===== src/rtl/adc_acq_sequencer_if.sv =====
//==============================================================================
// Module      : adc_acq_sequencer_if
// Description : Signal bundle for adc_acq_sequencer. Carries the host control
//               inputs, the host register-write handshake, the ADC CNV pin,
//               the SPI controller handshake and the AXI-Stream sample output.
//               master modport : sequencer side (adc_acq_sequencer)
//               slave modport  : environment side (host, SPI controller, sink)
//               Optional macro : ADC_ACQ_DROP_COUNT_EN adds drop_count[15:0].
// Revision    : 1.0 - initial release
//==============================================================================
`default_nettype none

interface adc_acq_sequencer_if #(
    parameter int DIV_WIDTH = 16
);
    // host control
    logic                 enable;
    logic [DIV_WIDTH-1:0] rate_div;
    logic                 clear_status;
    logic                 reg_write_req;
    logic [23:0]          reg_write_req_data;
    logic                 reg_write_ack;
    // ADC pin and SPI controller handshake
    logic                 adc_cnv;
    logic                 start_conversion;
    logic                 start_reg_write;
    logic [23:0]          reg_write_data;
    logic [31:0]          conversion_data;
    logic                 conversion_done;
    logic                 reg_write_done;
    logic                 spi_busy;
    // sample stream
    logic [31:0]          m_axis_tdata;
    logic                 m_axis_tvalid;
    logic                 m_axis_tready;
    // status
    logic                 overrun;
    logic                 missed_tick;
`ifdef ADC_ACQ_DROP_COUNT_EN
    logic [15:0]          drop_count;
`endif

    modport master (
        input  enable, rate_div, clear_status, reg_write_req, reg_write_req_data,
        input  conversion_data, conversion_done, reg_write_done, spi_busy,
        input  m_axis_tready,
`ifdef ADC_ACQ_DROP_COUNT_EN
        output drop_count,
`endif
        output reg_write_ack, adc_cnv, start_conversion, start_reg_write,
        output reg_write_data, m_axis_tdata, m_axis_tvalid, overrun, missed_tick
    );

    modport slave (
        output enable, rate_div, clear_status, reg_write_req, reg_write_req_data,
        output conversion_data, conversion_done, reg_write_done, spi_busy,
        output m_axis_tready,
`ifdef ADC_ACQ_DROP_COUNT_EN
        input  drop_count,
`endif
        input  reg_write_ack, adc_cnv, start_conversion, start_reg_write,
        input  reg_write_data, m_axis_tdata, m_axis_tvalid, overrun, missed_tick
    );
endinterface

`default_nettype wire


===== src/rtl/adc_acq_sequencer.sv =====
//==============================================================================
// Module      : adc_acq_sequencer
// Description : Sample-rate sequencer in front of the ADC SPI controller.
//               A period counter issues a tick every rate_div+1 cycles; each
//               tick drives the ADC CNV pin high, waits the conversion time,
//               triggers the SPI readout and pushes the 32-bit result into a
//               first-word-fall-through sample FIFO (AXI-Stream master).
//               Host register writes are slotted into idle gaps.
// Ports       : spi_clk    - single clock
//               spi_resetn - asynchronous active-low reset
//               bus        - adc_acq_sequencer_if.master (host control, SPI
//                            handshake, CNV pin, sample stream, status flags)
// Options     : ADC_ACQ_DROP_COUNT_EN - adds a saturating 16-bit counter of
//               dropped samples plus missed ticks (bus.drop_count).
// Revision    : 1.0 - initial release
//==============================================================================
`default_nettype none

module adc_acq_sequencer #(
    parameter int CNV_HIGH_CYCLES  = 4,
    parameter int CONV_WAIT_CYCLES = 30,
    parameter int DIV_WIDTH        = 16,
    parameter int FIFO_DEPTH       = 16
) (
    input  wire logic           spi_clk,
    input  wire logic           spi_resetn,
    adc_acq_sequencer_if.master bus
);

    //--------------------------------------------------------------------------
    // Constants
    //--------------------------------------------------------------------------
    localparam int c_PH_MAX = (CNV_HIGH_CYCLES > CONV_WAIT_CYCLES) ?
                              CNV_HIGH_CYCLES : CONV_WAIT_CYCLES;
    localparam int c_PH_W   = $clog2(c_PH_MAX) + 1;
    localparam int c_AW     = $clog2(FIFO_DEPTH);

    localparam logic [c_PH_W-1:0] c_CNV_LAST  = c_PH_W'(CNV_HIGH_CYCLES - 1);
    localparam logic [c_PH_W-1:0] c_WAIT_LAST = c_PH_W'(CONV_WAIT_CYCLES - 1);
    localparam logic [c_AW:0]     c_FULL      = (c_AW + 1)'(FIFO_DEPTH);

    localparam logic [2:0] c_ST_IDLE     = 3'd0;
    localparam logic [2:0] c_ST_CNV_HIGH = 3'd1;
    localparam logic [2:0] c_ST_CNV_WAIT = 3'd2;
    localparam logic [2:0] c_ST_READ     = 3'd3;
    localparam logic [2:0] c_ST_WRITE    = 3'd4;

    //--------------------------------------------------------------------------
    // Declarations
    //--------------------------------------------------------------------------
    logic [DIV_WIDTH-1:0] r_period_cnt;
    logic                 w_tick;

    logic [2:0]           r_state;
    logic [c_PH_W-1:0]    r_phase_cnt;
    logic                 r_adc_cnv;
    logic                 r_start_conv;
    logic                 r_start_wr;
    logic [23:0]          r_wr_data;
    logic                 r_wr_ack;

    logic [31:0]          r_mem [FIFO_DEPTH];
    logic [c_AW-1:0]      r_wr_ptr;
    logic [c_AW-1:0]      r_rd_ptr;
    logic [c_AW:0]        r_count;
    logic                 w_tvalid;
    logic                 w_pop;
    logic                 w_push_req;
    logic                 w_push;
    logic                 w_drop;
    logic                 w_missed;

    logic                 r_overrun;
    logic                 r_missed_tick;

    //--------------------------------------------------------------------------
    // Period counter: counter==0 with enable high is a tick, so the first tick
    // lands on the very first enabled cycle and then every rate_div+1 cycles.
    //--------------------------------------------------------------------------
    assign w_tick = bus.enable && (r_period_cnt == '0);

    always_ff @(posedge spi_clk or negedge spi_resetn) begin
        if (!spi_resetn) begin
            r_period_cnt <= '0;
        end else if (!bus.enable) begin
            r_period_cnt <= '0;
        end else if (w_tick) begin
            r_period_cnt <= bus.rate_div;
        end else begin
            r_period_cnt <= r_period_cnt - 1'b1;
        end
    end

    //--------------------------------------------------------------------------
    // Sequencer FSM. The counter runs in two phases: CNV high time, then the
    // conversion wait measured from the CNV falling edge. enable is not looked
    // at outside IDLE, so a sequence already started always runs to the end.
    //--------------------------------------------------------------------------
    always_ff @(posedge spi_clk or negedge spi_resetn) begin
        if (!spi_resetn) begin
            r_state      <= c_ST_IDLE;
            r_phase_cnt  <= '0;
            r_adc_cnv    <= 1'b0;
            r_start_conv <= 1'b0;
            r_start_wr   <= 1'b0;
            r_wr_data    <= '0;
            r_wr_ack     <= 1'b0;
        end else begin
            // single-cycle strobes
            r_start_conv <= 1'b0;
            r_start_wr   <= 1'b0;
            r_wr_ack     <= 1'b0;

            case (r_state)
                c_ST_IDLE: begin
                    // a sampling tick always beats a pending register write
                    if (w_tick) begin
                        r_adc_cnv   <= 1'b1;
                        r_phase_cnt <= '0;
                        r_state     <= c_ST_CNV_HIGH;
                    end else if (bus.reg_write_req && !bus.spi_busy) begin
                        r_wr_data   <= bus.reg_write_req_data;
                        r_start_wr  <= 1'b1;
                        r_state     <= c_ST_WRITE;
                    end
                end

                c_ST_CNV_HIGH: begin
                    if (r_phase_cnt == c_CNV_LAST) begin
                        r_adc_cnv   <= 1'b0;
                        r_phase_cnt <= '0;
                        r_state     <= c_ST_CNV_WAIT;
                    end else begin
                        r_phase_cnt <= r_phase_cnt + 1'b1;
                    end
                end

                c_ST_CNV_WAIT: begin
                    if (r_phase_cnt == c_WAIT_LAST) begin
                        r_start_conv <= 1'b1;
                        r_phase_cnt  <= '0;
                        r_state      <= c_ST_READ;
                    end else begin
                        r_phase_cnt <= r_phase_cnt + 1'b1;
                    end
                end

                c_ST_READ: begin
                    // the sample itself is pushed by the FIFO logic this cycle
                    if (bus.conversion_done) begin
                        r_state <= c_ST_IDLE;
                    end
                end

                c_ST_WRITE: begin
                    if (bus.reg_write_done) begin
                        r_wr_ack <= 1'b1;
                        r_state  <= c_ST_IDLE;
                    end
                end

                default: begin
                    r_adc_cnv <= 1'b0;
                    r_state   <= c_ST_IDLE;
                end
            endcase
        end
    end

    //--------------------------------------------------------------------------
    // Sample FIFO (first-word-fall-through). A push into a full FIFO is still
    // accepted when the head is being popped in the same cycle.
    //--------------------------------------------------------------------------
    assign w_tvalid   = (r_count != '0);
    assign w_pop      = w_tvalid && bus.m_axis_tready;
    assign w_push_req = (r_state == c_ST_READ) && bus.conversion_done;
    assign w_push     = w_push_req && ((r_count != c_FULL) || w_pop);
    assign w_drop     = w_push_req && !w_push;
    assign w_missed   = w_tick && (r_state != c_ST_IDLE);

    // storage needs no reset: tdata is masked while the FIFO is empty
    always_ff @(posedge spi_clk) begin
        if (w_push) begin
            r_mem[r_wr_ptr] <= bus.conversion_data;
        end
    end

    always_ff @(posedge spi_clk or negedge spi_resetn) begin
        if (!spi_resetn) begin
            r_wr_ptr <= '0;
            r_rd_ptr <= '0;
            r_count  <= '0;
        end else begin
            if (w_push) begin
                r_wr_ptr <= r_wr_ptr + 1'b1;
            end
            if (w_pop) begin
                r_rd_ptr <= r_rd_ptr + 1'b1;
            end
            case ({w_push, w_pop})
                2'b10:   r_count <= r_count + 1'b1;
                2'b01:   r_count <= r_count - 1'b1;
                default: r_count <= r_count;
            endcase
        end
    end

    //--------------------------------------------------------------------------
    // Sticky status flags; a set event in the same cycle as clear_status wins.
    //--------------------------------------------------------------------------
    always_ff @(posedge spi_clk or negedge spi_resetn) begin
        if (!spi_resetn) begin
            r_overrun     <= 1'b0;
            r_missed_tick <= 1'b0;
        end else begin
            if (w_drop) begin
                r_overrun <= 1'b1;
            end else if (bus.clear_status) begin
                r_overrun <= 1'b0;
            end
            if (w_missed) begin
                r_missed_tick <= 1'b1;
            end else if (bus.clear_status) begin
                r_missed_tick <= 1'b0;
            end
        end
    end

`ifdef ADC_ACQ_DROP_COUNT_EN
    //--------------------------------------------------------------------------
    // Loss counter: +1 per dropped sample, +1 per missed tick, saturating.
    // Events in the clear cycle are counted on top of the cleared value.
    //--------------------------------------------------------------------------
    logic [15:0] r_drop_count;
    logic [15:0] w_drop_base;
    logic [16:0] w_drop_sum;

    assign w_drop_base = bus.clear_status ? 16'h0000 : r_drop_count;
    assign w_drop_sum  = {1'b0, w_drop_base} + {16'h0000, w_drop} + {16'h0000, w_missed};

    always_ff @(posedge spi_clk or negedge spi_resetn) begin
        if (!spi_resetn) begin
            r_drop_count <= '0;
        end else begin
            r_drop_count <= w_drop_sum[16] ? 16'hFFFF : w_drop_sum[15:0];
        end
    end

    assign bus.drop_count = r_drop_count;
`endif

    //--------------------------------------------------------------------------
    // Outputs
    //--------------------------------------------------------------------------
    assign bus.adc_cnv          = r_adc_cnv;
    assign bus.start_conversion = r_start_conv;
    assign bus.start_reg_write  = r_start_wr;
    assign bus.reg_write_data   = r_wr_data;
    assign bus.reg_write_ack    = r_wr_ack;
    assign bus.m_axis_tvalid    = w_tvalid;
    assign bus.m_axis_tdata     = w_tvalid ? r_mem[r_rd_ptr] : 32'h0000_0000;
    assign bus.overrun          = r_overrun;
    assign bus.missed_tick      = r_missed_tick;

endmodule

`default_nettype wire


===== src/flat_wrapper.sv =====
// flat-port wrapper written by rule: the top's interface ports become plain ports
module adc_acq_sequencer_flat 
#(
    parameter int CNV_HIGH_CYCLES  = 4,
    parameter int CONV_WAIT_CYCLES = 30,
    parameter int DIV_WIDTH        = 16,
    parameter int FIFO_DEPTH       = 16
)
  (spi_clk, spi_resetn, bus_enable, bus_rate_div, bus_clear_status, bus_reg_write_req, bus_reg_write_req_data, bus_conversion_data, bus_conversion_done, bus_reg_write_done, bus_spi_busy, bus_m_axis_tready, bus_reg_write_ack, bus_adc_cnv, bus_start_conversion, bus_start_reg_write, bus_reg_write_data, bus_m_axis_tdata, bus_m_axis_tvalid, bus_overrun, bus_missed_tick);
  adc_acq_sequencer_if #(.DIV_WIDTH(DIV_WIDTH)) bus_i ();
  input  wire logic spi_clk;
  input  wire logic spi_resetn;
  input wire logic [$bits(bus_i.enable)-1:0] bus_enable;
  input wire logic [$bits(bus_i.rate_div)-1:0] bus_rate_div;
  input wire logic [$bits(bus_i.clear_status)-1:0] bus_clear_status;
  input wire logic [$bits(bus_i.reg_write_req)-1:0] bus_reg_write_req;
  input wire logic [$bits(bus_i.reg_write_req_data)-1:0] bus_reg_write_req_data;
  input wire logic [$bits(bus_i.conversion_data)-1:0] bus_conversion_data;
  input wire logic [$bits(bus_i.conversion_done)-1:0] bus_conversion_done;
  input wire logic [$bits(bus_i.reg_write_done)-1:0] bus_reg_write_done;
  input wire logic [$bits(bus_i.spi_busy)-1:0] bus_spi_busy;
  input wire logic [$bits(bus_i.m_axis_tready)-1:0] bus_m_axis_tready;
  output wire logic [$bits(bus_i.reg_write_ack)-1:0] bus_reg_write_ack;
  output wire logic [$bits(bus_i.adc_cnv)-1:0] bus_adc_cnv;
  output wire logic [$bits(bus_i.start_conversion)-1:0] bus_start_conversion;
  output wire logic [$bits(bus_i.start_reg_write)-1:0] bus_start_reg_write;
  output wire logic [$bits(bus_i.reg_write_data)-1:0] bus_reg_write_data;
  output wire logic [$bits(bus_i.m_axis_tdata)-1:0] bus_m_axis_tdata;
  output wire logic [$bits(bus_i.m_axis_tvalid)-1:0] bus_m_axis_tvalid;
  output wire logic [$bits(bus_i.overrun)-1:0] bus_overrun;
  output wire logic [$bits(bus_i.missed_tick)-1:0] bus_missed_tick;
  assign bus_i.enable = bus_enable;
  assign bus_i.rate_div = bus_rate_div;
  assign bus_i.clear_status = bus_clear_status;
  assign bus_i.reg_write_req = bus_reg_write_req;
  assign bus_i.reg_write_req_data = bus_reg_write_req_data;
  assign bus_i.conversion_data = bus_conversion_data;
  assign bus_i.conversion_done = bus_conversion_done;
  assign bus_i.reg_write_done = bus_reg_write_done;
  assign bus_i.spi_busy = bus_spi_busy;
  assign bus_i.m_axis_tready = bus_m_axis_tready;
  assign bus_reg_write_ack = bus_i.reg_write_ack;
  assign bus_adc_cnv = bus_i.adc_cnv;
  assign bus_start_conversion = bus_i.start_conversion;
  assign bus_start_reg_write = bus_i.start_reg_write;
  assign bus_reg_write_data = bus_i.reg_write_data;
  assign bus_m_axis_tdata = bus_i.m_axis_tdata;
  assign bus_m_axis_tvalid = bus_i.m_axis_tvalid;
  assign bus_overrun = bus_i.overrun;
  assign bus_missed_tick = bus_i.missed_tick;
  adc_acq_sequencer #(.CNV_HIGH_CYCLES(CNV_HIGH_CYCLES), .CONV_WAIT_CYCLES(CONV_WAIT_CYCLES), .DIV_WIDTH(DIV_WIDTH), .FIFO_DEPTH(FIFO_DEPTH)) u_core (.spi_clk(spi_clk), .spi_resetn(spi_resetn), .bus(bus_i));
endmodule

===== config.mk =====
export PLATFORM = asap7
export DESIGN_NAME = adc_acq_sequencer_flat
export DESIGN_NICKNAME = d
export VERILOG_FILES = /design/src/rtl/adc_acq_sequencer_if.sv /design/src/rtl/adc_acq_sequencer.sv /design/src/flat_wrapper.sv
export SDC_FILE = /design/constraint.sdc
export NUM_CORES = 1
export LEC_CHECK = 0
export ABC_AREA = 1
export BUFFER_PORTS_ARGS = -buffer_cell BUFx4_ASAP7_75t_R
export CAP_MARGIN = 20
export CORE_MARGIN = 2.5
export CORE_UTILIZATION = 55
export CORNER = TC
export CTS_CLUSTER_DIAMETER = 15
export CTS_CLUSTER_SIZE = 30
export DETAILED_ROUTE_END_ITERATION = 12
export GPL_ROUTABILITY_DRIVEN = 0
export PLACE_DENSITY = 0.84
export SLEW_MARGIN = 40
export SYNTH_ARGS = -nofsm -noshare
export SYNTH_HDL_FRONTEND = slang
export SYNTH_SLANG_ARGS = --single-unit
export TNS_END_PERCENT = 5

===== constraint.sdc =====
# times in ps, capacitances in fF
create_clock -name spi_clk -period 480 [get_ports spi_clk]
set_clock_uncertainty 15 [all_clocks]
set_input_delay 96 -clock spi_clk [delete_from_list [all_inputs] [get_ports spi_clk]]
set_output_delay 96 -clock spi_clk [all_outputs]
set_load 2 [all_outputs]

* After elaboration in Yosys (flattened, before gate mapping)
Memory sizes are Yosys's and may differ from the RTL's. Cells that the tools add are included.
Storage, ports and cells: bits in latches 0, word-level logic and storage cells 90, bits in registers 68, memories kept 1, ROM bits 0, bits in writable memories 512, input port bits 81, output and inout port bits 63
Cells by class: shift operators 0, eq/ne operators 15, reductions and logical operators 23, div/mod/pow operators 0, $lt $le $gt $ge 0, muxes and demuxes 30, bitwise logic cells 2, multipliers 0, add/subtract/negate cells 6
Memories:
- u_core.r_mem | depth 16, bits a word 32, read ports 1, clocked after Yosys merged registers in 0, wr ports 1, RTL line adc_acq_sequencer.sv:62 | logic [31:0] r_mem [FIFO_DEPTH];
Operator list (number):
- $mux W16 | 2
- $mux W32 | 1
- $mux W3 | 6
- $mux W6 | 3
- $pmux W6 S3 | 1
- $logic_not A16 Y1 | 1
- $sub A16 B1 Y16 const B | 1
- $pmux W3 S5 | 1
- $mux W1 | 14
- $pmux W5 S2 | 1
- $add A4 B1 Y4 const B | 2
- $logic_and A1 B1 Y1 | 7
- $add A6 B1 Y6 const B | 1
- $eq A3 B2 Y1 const B | 2
- $eq A6 B2 Y1 const B | 1
- $eq A6 B5 Y1 const B | 1
- $ne A2 B1 Y1 const B | 3
- $reduce_and A3 Y1 | 2
- $reduce_bool A2 Y1 | 3
- $reduce_bool A3 Y1 | 2
- $add A5 B1 Y5 const B | 1
- $ne A5 B5 Y1 const B | 1
- $reduce_and A5 Y1 | 1
- $reduce_bool A5 Y1 | 1
- other kinds (14) | 17

* Logic depth before layout (Yosys ltp)
Gate-level depths: netlist (run 1).
word-level depth 7, depth in mapped cells 12, depth with buffers taken out 12

* Worst setup path before layout (run 1)
Ideal clock, no wire load.
path kind reg2reg, from register u_core.r_count[3], to register u_core.r_count[3], stages on the path, launching flop included 13, arrival time 389.2 ps, required time 446.1 ps, clock period less this slack 423.1 ps, library setup time 18.9 ps, buffers on the path 0, path slack 56.9 ps, path through DFFASRHQNx1 > AND2x2 > NAND3x1 > NOR2x1 > NOR2x1 > NAND2x1 > INVx1 > FAx1 > INVx1 > FAx1 > NAND2x1 > OAI21x1 > XOR2x2
On the way: word-level cells in the longest chain between the ends 6, elaborated cells between the ends (all ways) 11, classes of those cells add/sub: 2; eq/ne: 3; mux: 1; reduce/logical: 5
RTL lines:
- start: declaration | RTL line adc_acq_sequencer.sv:65 | logic [c_AW:0] r_count;
- start signal: assignment | RTL line adc_acq_sequencer.sv:201 | 2'b10: r_count <= r_count + 1'b1;
- start signal: assignment | RTL line adc_acq_sequencer.sv:202 | 2'b01: r_count <= r_count - 1'b1;
- start signal: assignment | RTL line adc_acq_sequencer.sv:203 | default: r_count <= r_count;
- $reduce_bool A5 Y1 | RTL line adc_acq_sequencer.sv:174 | assign w_tvalid = (r_count != '0);
- $logic_and A1 B1 Y1 | RTL line adc_acq_sequencer.sv:175 | assign w_pop = w_tvalid && bus.m_axis_tready;
- $logic_or A1 B1 Y1 | RTL line adc_acq_sequencer.sv:177 | assign w_push = w_push_req && ((r_count != c_FULL) || w_pop);
- $logic_and A1 B1 Y1 | RTL line adc_acq_sequencer.sv:177
- $eq A2 B1 Y1 / $eq A2 B2 Y1 (equally long branches) | RTL line adc_acq_sequencer.sv:200 | case ({w_push, w_pop})
- $pmux W5 S2 / $reduce_bool A2 Y1 (equally long branches)
Several ways; a longest one is shown, not always the timed one. A chain may end at the register's enable or synchronous reset.

* Worst setup path after layout (run 1)
from register u_core.r_rd_ptr[1], to output port bus_m_axis_tdata[7]
On the way: word-level cells in the longest chain between the ends 2
RTL lines:
- start: declaration | RTL line adc_acq_sequencer.sv:64 | logic [c_AW-1:0] r_rd_ptr;
- start signal: assignment | RTL line adc_acq_sequencer.sv:198 | r_rd_ptr <= r_rd_ptr + 1'b1;
- $mem_v2 Z16 W32
- $mux W32 | RTL line adc_acq_sequencer.sv:261 | assign bus.m_axis_tdata = w_tvalid ? r_mem[r_rd_ptr] : 32'h0000_0000;
- end: declaration | RTL line flat_wrapper.sv:28 | output wire logic [$bits(bus_i.m_axis_tdata)-1:0] bus_m_axis_tdata;
No other way between the ends.

==> results of run 1 <==
==> path summary, 6_finish.rpt <==
kind / endpoint / slack (ps) / cells after the start
min reg2reg: u_core.bus.reg_write_data[10] / 42 / 1
min: u_core.bus.reg_write_data[9] / 4 / 3
max reg2reg: u_core.r_mem[5][3] / 11 / 9
min in group asynchronous: u_core.bus.reg_write_data[2] / 6 / 3
max in group asynchronous: u_core.r_period_cnt[5] / 368 / 4
max: bus_m_axis_tdata[7] / -60 / 10
==> kinds of logic (layout without fill, tap and decap cells) <==
| logic type | count (synthesis) | in the layout | share of synthesized area (%) |
|---|---|---|---|
| XOR/XNOR | 17 | 17 | 0.589 |
| AO/OA/AOI/OAI | 1112 | 1112 | 24.6 |
| AND/OR/NAND/NOR | 1395 | 1395 | 27.3 |
| other | 1 | 68 | 0.00946 |
| buffers and inverters | 731 | 651 | 9.54 |
| flip-flops | 580 | 580 | 37.8 |
| adder cells (fa/ha/maj) | 2 | 2 | 0.0883 |
==> cells in the final DEF, fill, tap and decap left out, types with 3 or more instances in the layout <==
cell type | synthesis | routed
NAND2x1 | 571 | 569
NAND3x1 | 8 | 8
BUFx10 | 0 | 5
AND2x2 | 24 | 24
NAND2x2 | 1 | 3
BUFx16f | 0 | 26
OR3x1 | 418 | 418
BUFx4f | 0 | 26
OAI21x1 | 296 | 296
NOR2x2 | 0 | 5
AOI21x1 | 188 | 188
AND3x1 | 11 | 11
BUFx12f | 0 | 19
DFFASRHQNx1 | 68 | 68
XNOR2x2 | 3 | 3
XOR2x2 | 14 | 14
INVx4 | 0 | 7
INVx1 | 342 | 332
BUFx8 | 0 | 3
OR4x1 | 226 | 226
OA21x2 | 113 | 113
INVx2 | 2 | 3
NOR2x1 | 132 | 127
BUFx2 | 335 | 9
AO21x1 | 496 | 496
BUFx24 | 0 | 6
TIEHIx1 | 1 | 68
BUFx3 | 48 | 42
OA211x2 | 8 | 8
OAI22x1 | 8 | 8
DFFHQNx1 | 512 | 512
BUFx4 | 2 | 116
BUFx6f | 0 | 50
INVx3 | 0 | 3
==> tightest hold or removal path, delay by kind of cell <==
family | cells | cell delay (ps)
buffers and inverters | 1 | 22
AOI/OAI and AO/OA | 1 | 8
and+or+nand+nor | 1 | 11
==> power by group <==
part	switching (mW)	leakage [nW]	internal, mW
logic	1.72	308	1.27
registers	0.0796	122	1.57
clock network	0.467	11.8	0.326
==> metrics by stage <==
| step | utilization (%) | TNS [ps] | worst slack, ps | hold WS, ps |
|---|---|---|---|---|
| global route | 59.1 | -1438 | -56.2 | 0.314 |
| global placement | 57.0 | 0 | 46.8 | 43.0 |
| detailed placement | 57.1 | 0 | 45.8 | 42.9 |
| floorplan | - | 0 | 56.9 | 41.0 |
| CTS | 58.8 | -723 | -28.3 | 2.16 |
| finish | 59.1 | -1375 | -60.4 | 3.54 |
==> registers in the layout (all words and copies together), names as in the netlist <==
| name | flops |
|---|---|
| u_core.r_phase_cnt | 6 |
| u_core.bus.missed_tick | 1 |
| u_core.r_period_cnt | 16 |
| u_core.r_rd_ptr | 4 |
| u_core.r_wr_ptr | 4 |
| u_core.bus.overrun | 1 |
| u_core.bus.adc_cnv | 1 |
| u_core.bus.start_conversion | 1 |
| u_core.bus.reg_write_data | 24 |
| u_core.r_mem | 512 |
| u_core.r_count | 5 |
| u_core.r_state | 3 |
| u_core.bus.start_reg_write | 1 |
| u_core.bus.reg_write_ack | 1 |
==> what timing repair did <==
item / 4_1_cts / 5_1_grt
pin swaps: 26 / 21
setup buffers: 14 / 1
cloned: 11 / 0
setup endpoints to repair: 32 / 32
endpoints found under the hold margin: 0 / 34
hold buffers: 0 / 3
resized for setup: 94 / 10
==> routing by layer <==
layer / global-route usage, % / vias up / routed length, um
M7: 0 / - / 0
M5: 1.16 / 6 / 155
M1: - / 12700 / -
M6: 0 / 0 / 1
M2: 25.7 / 18300 / 3610
M3: 21.3 / 2692 / 5090
M4: 3.81 / 180 / 1810
==> cell type report <==
| class | count | area, um2 |
|---|---|---|
| timing repair inverter | 2 | 0.175 |
| tie | 68 | 2.97 |
| multi-input combinational | 2526 | 244 |
| sequential | 580 | 175 |
| clock buffer | 29 | 7.38 |
| timing repair buffer | 274 | 36.8 |
| clock inverter | 2 | 0.467 |
| fill | 3980 | 338 |
| inverter | 344 | 15.5 |
| tap | 266 | 7.76 |
==> flow_summary.json, run 1 <==
{
  "rsz0062_at_grt": "yes",
  "violations": "setup timing",
  "crit_top_cell": "AOI21x1",
  "antenna_cells": 0,
  "arrival_ps": 429,
  "synth_area_leaders": "DFFHQNx1, NAND2x1, AO21x1",
  "grt_usage_pct": 10.7,
  "yosysWarnings": 1,
  "post_dp_cell_area_um2": 473,
  "fp.dieW_um": 34,
  "htree_levels": 1,
  "dp_hpwl_um": 6130,
  "clk_latency_ps": 100,
  "ys_async_sr_fraction_pct": 11.7,
  "worst_slack_ps": -60.4,
  "synth_ff_type": "DFFHQNx1",
  "placedCellCount": 4023,
  "io_buffers": 143,
  "clock-sinks": 580,
  "layout-drive-gt1-share_pct": 12.8,
  "synth.top_cells.by_count": "NAND2x1, DFFHQNx1, AO21x1",
  "layout.nets": 3902,
  "routed_wirelength_um": 10700,
  "core_area_um2": 828,
  "ys_ff_latch": 580,
  "routed_via_density": 8.28,
  "start_kind": "register",
  "firstDrtPassIters": 4,
  "worstPathRequired_ps": 369,
  "synth_cells": 3838,
  "ys_seq_area_share_pct": 37.8,
  "tightest_slew_ps": 219,
  "synth_cell_type_count": 31,
  "syn-cell-area_um2": 463,
  "grt_pass1_vias": 29700,
  "cts_tree": "done",
  "yosys.area.top_type": "DFFHQNx1",
  "relSlewSlack_pct": 31.5,
  "fmax_mhz": 1850,
  "cpPeakStageDelay_ps": 67,
  "fin_cells": 4091,
  "cts_root_buf": "BUFx8",
  "clk_pin_slew_worst_paths_ps": 26,
  "cp_num_buf_inv": 5,
  "drc": 0,
  "path_delay_family": "buffers and inverters",
  "vias": 33900,
  "end_kind": "output port",
  "hold_viol": 0,
  "hold_path.class": "in2reg",
  "area_growth_pct": 5.91,
  "drt_iter0_markers": 789,
  "cap_violations": 0,
  "cp_slowest_cell": "DFFASRHQNx1",
  "final-setup-viol-count": 32,
  "ioPinCount": 144,
  "p_leak_nw": 441,
  "cts-buffers-inserted": 23,
  "ant_nets": 0,
  "wl_per_cell_um": 2.61,
  "die_area_um2": 1160,
  "crit_chain": "BUFx6f > INVx4 > NAND2x2 > BUFx24 > BUFx12f > OA21x2 > AOI21x1 > OAI21x1 > AOI21x1 > BUFx4f",
  "ir_drop_mv": 7.64,
  "yosysTopAreaCellShare_pct": 32.3,
  "cp_max_fo": 43,
  "power_density_nw_per_um2": 11100,
  "totalPowerFinal_mw": 5.43,
  "hp-start": "bus_reg_write_req_data[9]",
  "status": "finished, violations left",
  "grt_max_degree": 100,
  "reg2reg_from": "u_core.r_state[0]",
  "crit_type": "reg2out",
  "dieHeight_um": 34,
  "ctsLongestPathBuffers": 3,
  "grt_pass1_wl_um": 16300,
  "design_area_um2": 490,
  "start_util_pct": 55.8,
  "slew_violations": 0,
  "crit_path_start": "u_core.r_rd_ptr[1]",
  "fin_crit_ps": 540,
  "period_share_pct": 113,
  "num_rows": 106,
  "post-synth-top-count-cell": "NAND2x1",
  "overflow": 0,
  "syn_area_per_cell_um2": 0.121
}
Note: power is estimated with default switching activity, not from simulation.
==> inputs of run 2 (changes only) <==
CORE_MARGIN = 1   (was 2.5)
GPL_TIMING_DRIVEN = 0   (was default)
clock period = 700 ps   (was 480 ps; I/O delays follow)
==> flow_summary.json, run 2 (synthesized netlist as in run 1, its figures left out) <==
{
  "p_leak_nw": 439,
  "num_rows": 107,
  "postCtsSetupRepairBufs": 0,
  "cp_num_cells": 10,
  "vias": 35500,
  "start_kind": "register",
  "clock-sinks": 580,
  "layout.cells.most_common": "NAND2x1",
  "path_delay_family": "buffers and inverters",
  "routed_wirelength_um": 12000,
  "nFillCells": 4280,
  "clk_latency_ps": 102,
  "ctsLongestPathBuffers": 3,
  "post_cts_resized": 0,
  "layout.nets": 4158,
  "final-setup-viol-count": 0,
  "grt_usage_pct": 14.5,
  "overflow": 0,
  "core_area_um2": 836,
  "clk_pin_slew_worst_paths_ps": 22,
  "firstDrtPassIters": 4,
  "cts_tree": "done",
  "tightest_slew_ps": 136,
  "hold_path.class": "in2async",
  "grt_pass1_vias": 31300,
  "ioPinCount": 144,
  "crit_chain": "BUFx2 > NOR2x1 > INVx1 > BUFx2 > BUFx2 > NOR2x1 > OR3x1 > NAND2x1 > AOI21x1 > BUFx4",
  "layout_common_cells": "NAND2x1, DFFHQNx1, AO21x1, OR3x1, INVx1",
  "layout-drive-gt1-share_pct": 17.8,
  "rsz0062_at_grt": "no",
  "io_buffers": 143,
  "grt_pass1_wl_um": 17600,
  "crit_top_cell": "BUFx2",
  "cp_num_buf_inv": 5,
  "grt_max_degree": 69,
  "area_growth_pct": 7.31,
  "status": "completed",
  "die_area_um2": 961,
  "reg2regPathDepth": 12,
  "cpPeakStageDelay_ps": 64,
  "regMostFlops": "u_core.r_mem",
  "end_kind": "output port",
  "fmax_mhz": 1550,
  "ir_drop_mv": 3.43,
  "start_util_pct": 55.3,
  "dieHeight_um": 31,
  "slew_violations": 0,
  "tns_ps": 0,
  "totalPowerFinal_mw": 3.70,
  "dp_hpwl_um": 9300,
  "fin_crit_ps": 644,
  "largest_register_ff_count": 512,
  "crit_type": "reg2out",
  "routed_via_density": 8.17,
  "wl_per_cell_um": 2.76,
  "place_ws_ps": 168,
  "arrival_ps": 489,
  "cp_max_fo": 10,
  "relSlewSlack_pct": 57.4,
  "worstPathRequired_ps": 545,
  "cap_violations": 0,
  "period_share_pct": 92.0,
  "ant_nets": 0,
  "post_dp_cell_area_um2": 488,
  "cp_slowest_cell": "BUFx2",
  "htree_levels": 1,
  "fp.dieW_um": 31,
  "cts_root_buf": "BUFx8",
  "drt_iter0_markers": 866,
  "hold_viol": 0,
  "holdBufCountCts": 0,
  "design_area_um2": 496,
  "antenna_cells": 0,
  "drc": 0,
  "worst_slack_ps": 55.8,
  "cts-buffers-inserted": 23,
  "power_density_nw_per_um2": 7450
}
## run 2: cell types whose count changed in the layout (fill, tap and decap cells not counted), moves of 5 or more
| cell | delta |
|---|---|
| INVx1 | +10 |
| BUFx10 | -5 |
| NOR2x2 | -5 |
| BUFx2 | +332 |
| BUFx24 | -6 |
| BUFx4 | +29 |
| BUFx6f | -50 |
| BUFx12f | -19 |
| BUFx3 | +6 |
| NOR2x1 | +5 |
| BUFx4f | -26 |
| INVx4 | -7 |
## run 2: power breakdown
| group | switching, mW | internal [mW] | total, mW |
|---|---|---|---|
| Sequential | 0.0554 | 1.08 | 1.13 |
| Clock | 0.320 | 0.223 | 0.543 |
| Combinational | 1.23 | 0.792 | 2.02 |
## run 2: layout make-up
class / instances / area (um2) / share of cell area (%)
Buffer: 387 / 29.1 / 5.85
Clock buffer: 29 / 7.38 / 1.49
Clock inverter: 1 / 0.437 / 0.0881
Inverter: 344 / 15.1 / 3.04
Multi-Input combinational cell: 2526 / 243 / 49.0
Sequential cell: 580 / 175 / 35.3
Tap cell: 268 / 7.81 / 1.57
Tie cell: 68 / 2.97 / 0.599
Timing Repair Buffer: 145 / 15.2 / 3.07
## run 2: per-layer routing
metal | vias to the layer above | routed length [um] | part of all wire [%] | track usage [%]
M5 | 8 | 255 | 2.1 | 2.00
M1 | 13200 | - | - | -
M7 | - | 2 | 0.017 | 0.0289
M2 | 19300 | 4040 | 34 | 33.5
M6 | 2 | 6 | 0.050 | 0
M4 | 241 | 1660 | 14 | 3.82
M3 | 2779 | 6020 | 50 | 31.1
## run 2: worst paths after layout
path | from | to | slack, ps
min in group spi_clk | u_core.bus.reg_write_data[22] | u_core.bus.reg_write_data[22] | 42
worst min register to register | u_core.bus.reg_write_data[22] | u_core.bus.reg_write_data[22] | 42
worst max-delay path | u_core.r_rd_ptr[1] | bus_m_axis_tdata[16] | 56
max in group asynchronous | spi_resetn | u_core.r_rd_ptr[2] | 561
worst min-delay path | spi_resetn | u_core.r_period_cnt[14] | 16
worst max register to register | u_core.r_count[3] | u_core.r_count[3] | 199
## run 2: worst reg2reg max path: cells and delay by family (launching register included)
kind | cells | stage delay (ps)
AND/OR/NAND/NOR | 6 | 224
flip-flops | 1 | 70
adder cells (fa/ha/maj) | 2 | 68
buffers and inverters | 2 | 61
XOR/XNOR | 1 | 34
AO/OA/AOI/OAI | 1 | 15
## run 2: stage by stage
stage	util [%]	cells	hold WS, ps
floorplan	-	3905	41.0
global placement	58.4	4316	43.0
detailed placement	58.4	4316	42.9
CTS	59.3	4346	42.7
global route	59.4	4348	12.4
finish	59.4	4348	15.7
==> inputs of run 3 (changes only) <==
ABC_AREA = default   (was 1)
PLACE_DENSITY = 0.85   (was 0.84)
==> flow_summary.json, run 3 <==
{
  "tightest_slew_ps": 160,
  "firstDrtPassIters": 4,
  "ir_drop_mv": 3.67,
  "start_util_pct": 55.7,
  "r2r-end": "u_core.r_count[3]",
  "p_leak_nw": 391,
  "ff2ff_setup_slack_ps": 251,
  "placedCellCount": 3605,
  "clock-sinks": 580,
  "antenna_cells": 0,
  "critPathCapture": "bus_m_axis_tdata[1]",
  "fin_cells": 3634,
  "ant_nets": 0,
  "ys_async_sr_fraction_pct": 11.7,
  "slew_violations": 0,
  "crit_type": "reg2out",
  "reg2regPathDepth": 11,
  "reg2reg_from": "u_core.r_state[2]",
  "post-synth-top-count-cell": "NAND2x1",
  "synth_cells": 3144,
  "io_buffers": 143,
  "vias": 27800,
  "routed_wirelength_um": 8910,
  "arrival_ps": 469,
  "largest_register_ff_count": 512,
  "dp_hpwl_um": 6930,
  "layout.cells.most_common": "NAND2x1",
  "grt_usage_pct": 12.2,
  "die_area_um2": 858,
  "status": "completed",
  "yosys.area.top_type": "DFFHQNx1",
  "power_density_nw_per_um2": 10200,
  "cap_violations": 0,
  "dieHeight_um": 29.3,
  "cts_tree": "done",
  "period_share_pct": 89.2,
  "syn-cell-area_um2": 409,
  "hold_path.class": "in2reg",
  "ctsLongestPathBuffers": 3,
  "tns_ps": 0,
  "synth_cell_type_count": 36,
  "holdBufCountCts": 0,
  "cts_root_buf": "BUFx8",
  "area_growth_pct": 7.96,
  "synth_area_leaders": "DFFHQNx1, NAND2x1, OA21x2",
  "end_kind": "output port",
  "layout_common_cells": "NAND2x1, OA21x2, DFFHQNx1, INVx1, OA211x2",
  "synth.top_cells.by_count": "NAND2x1, OA21x2, DFFHQNx1",
  "rsz0062_at_grt": "no",
  "layout-drive-gt1-share_pct": 39.3,
  "start_kind": "register",
  "routed_via_density": 7.66,
  "clk_pin_slew_worst_paths_ps": 22,
  "ys_ff_latch": 580,
  "fp.dieW_um": 29.3,
  "cts-buffers-inserted": 23,
  "syn_area_per_cell_um2": 0.130,
  "worstPathRequired_ps": 545,
  "wl_per_cell_um": 2.45,
  "final-setup-viol-count": 0,
  "drt_iter0_markers": 642,
  "ioPinCount": 144,
  "yosysWarnings": 1,
  "htree_levels": 1,
  "fmax_mhz": 1600,
  "drc": 0,
  "fin_crit_ps": 624,
  "num_rows": 100,
  "grt_pass1_vias": 24700,
  "core_area_um2": 735,
  "crit_path_start": "u_core.r_rd_ptr[0]",
  "cp_max_fo": 10,
  "post_cts_resized": 0,
  "clk_latency_ps": 98,
  "postCtsSetupRepairBufs": 0,
  "synth_ff_type": "DFFHQNx1",
  "overflow": 0,
  "hold_viol": 0,
  "yosysTopAreaCellShare_pct": 36.5,
  "grt_max_degree": 69,
  "relSlewSlack_pct": 50.0,
  "regMostFlops": "u_core.r_mem",
  "grt_pass1_wl_um": 13400,
  "ys_seq_area_share_pct": 42.8,
  "nFillCells": 3721,
  "layout.nets": 3462,
  "hold-path-cell-count": 2
}
==> run 3: changes by cell type after synthesis, sizes merged, moves of 177 or more <==
cell and change:
AO21 -466, OR3 -284, NAND2 +212, OA21 +444, AOI21 -177, OR4 -204, OA211 +260, OAI21 -292
==> run 3: logic make-up after synthesis <==
group / synth area share [%]
AND/OR/NAND/NOR: 23.3
flip-flops: 42.8
adder cells (fa/ha/maj): 0.0997
AO/OA/AOI/OAI: 22.9
XOR/XNOR: 0.669
other: 0.0107
buffers and inverters: 10.3
==> run 3: cell type report <==
cell class	instances	area, um2	share of cell area (%)
inverter	317	13.9	3.15
clock inverter	1	0.437	0.0990
clock buffer	28	7.30	1.65
sequential	580	175	39.6
multi-input combinational	1979	192	43.5
buffer	267	28.2	6.39
tie	68	2.97	0.673
timing repair buffer	143	14.6	3.30
tap	251	7.32	1.66
==> run 3: where the power goes <==
group	switching, mW	internal, mW	leakage, nW
clock	0.310	0.222	11.7
combinational	1.00	1.22	253
sequential	0.256	1.52	126
total	1.57	2.96	391
==> run 3: layer usage <==
metal | wire [um] | track usage (%) | vias up
M1 | - | - | 10700
M6 | 0 | 0 | 0
M5 | 134 | 1.40 | 0
M3 | 4330 | 25.3 | 1783
M4 | 1150 | 3.00 | 116
M2 | 3290 | 29.6 | 15300
M7 | 0 | 0 | -
==> run 3: metrics by stage <==
step / utilization (%) / setup slack, ps / power (mW) / hold WS [ps] / area, um2
after floorplan: - / 237 / 3.55 / 39.7 / 412
after global placement: 59.1 / 188 / 3.98 / 41.8 / 434
after detailed placement: 59.1 / 188 / 4.01 / 42.4 / 434
after CTS: 60.2 / 78.2 / 4.51 / 36.7 / 442
after global routing: 60.2 / 67.7 / 4.65 / 36.1 / 442
final: 60.2 / 75.8 / 4.53 / 40.6 / 442
==> run 3: worst min-delay path by stage <==
stage,startpoint,endpoint
6_report,bus_clear_status,u_core.bus.missed_tick
2_1_floorplan,u_core.bus.missed_tick,u_core.bus.missed_tick
5_1_grt,bus_clear_status,u_core.bus.missed_tick
4_1_cts,bus_clear_status,u_core.bus.missed_tick
3_5_place_dp,u_core.bus.overrun,u_core.bus.overrun
3_3_place_gp,u_core.bus.overrun,u_core.bus.overrun
==> run 3: worst max-delay path: stages, from the launching register on <==
cell and delay (ps):
DFFASRHQNx1 65, BUFx2 38, BUFx3 39, BUFx2 57, NAND2x1 14, OA211x2 45
OR3x1 31, AND3x1 17, OA21x2 26, BUFx4 28
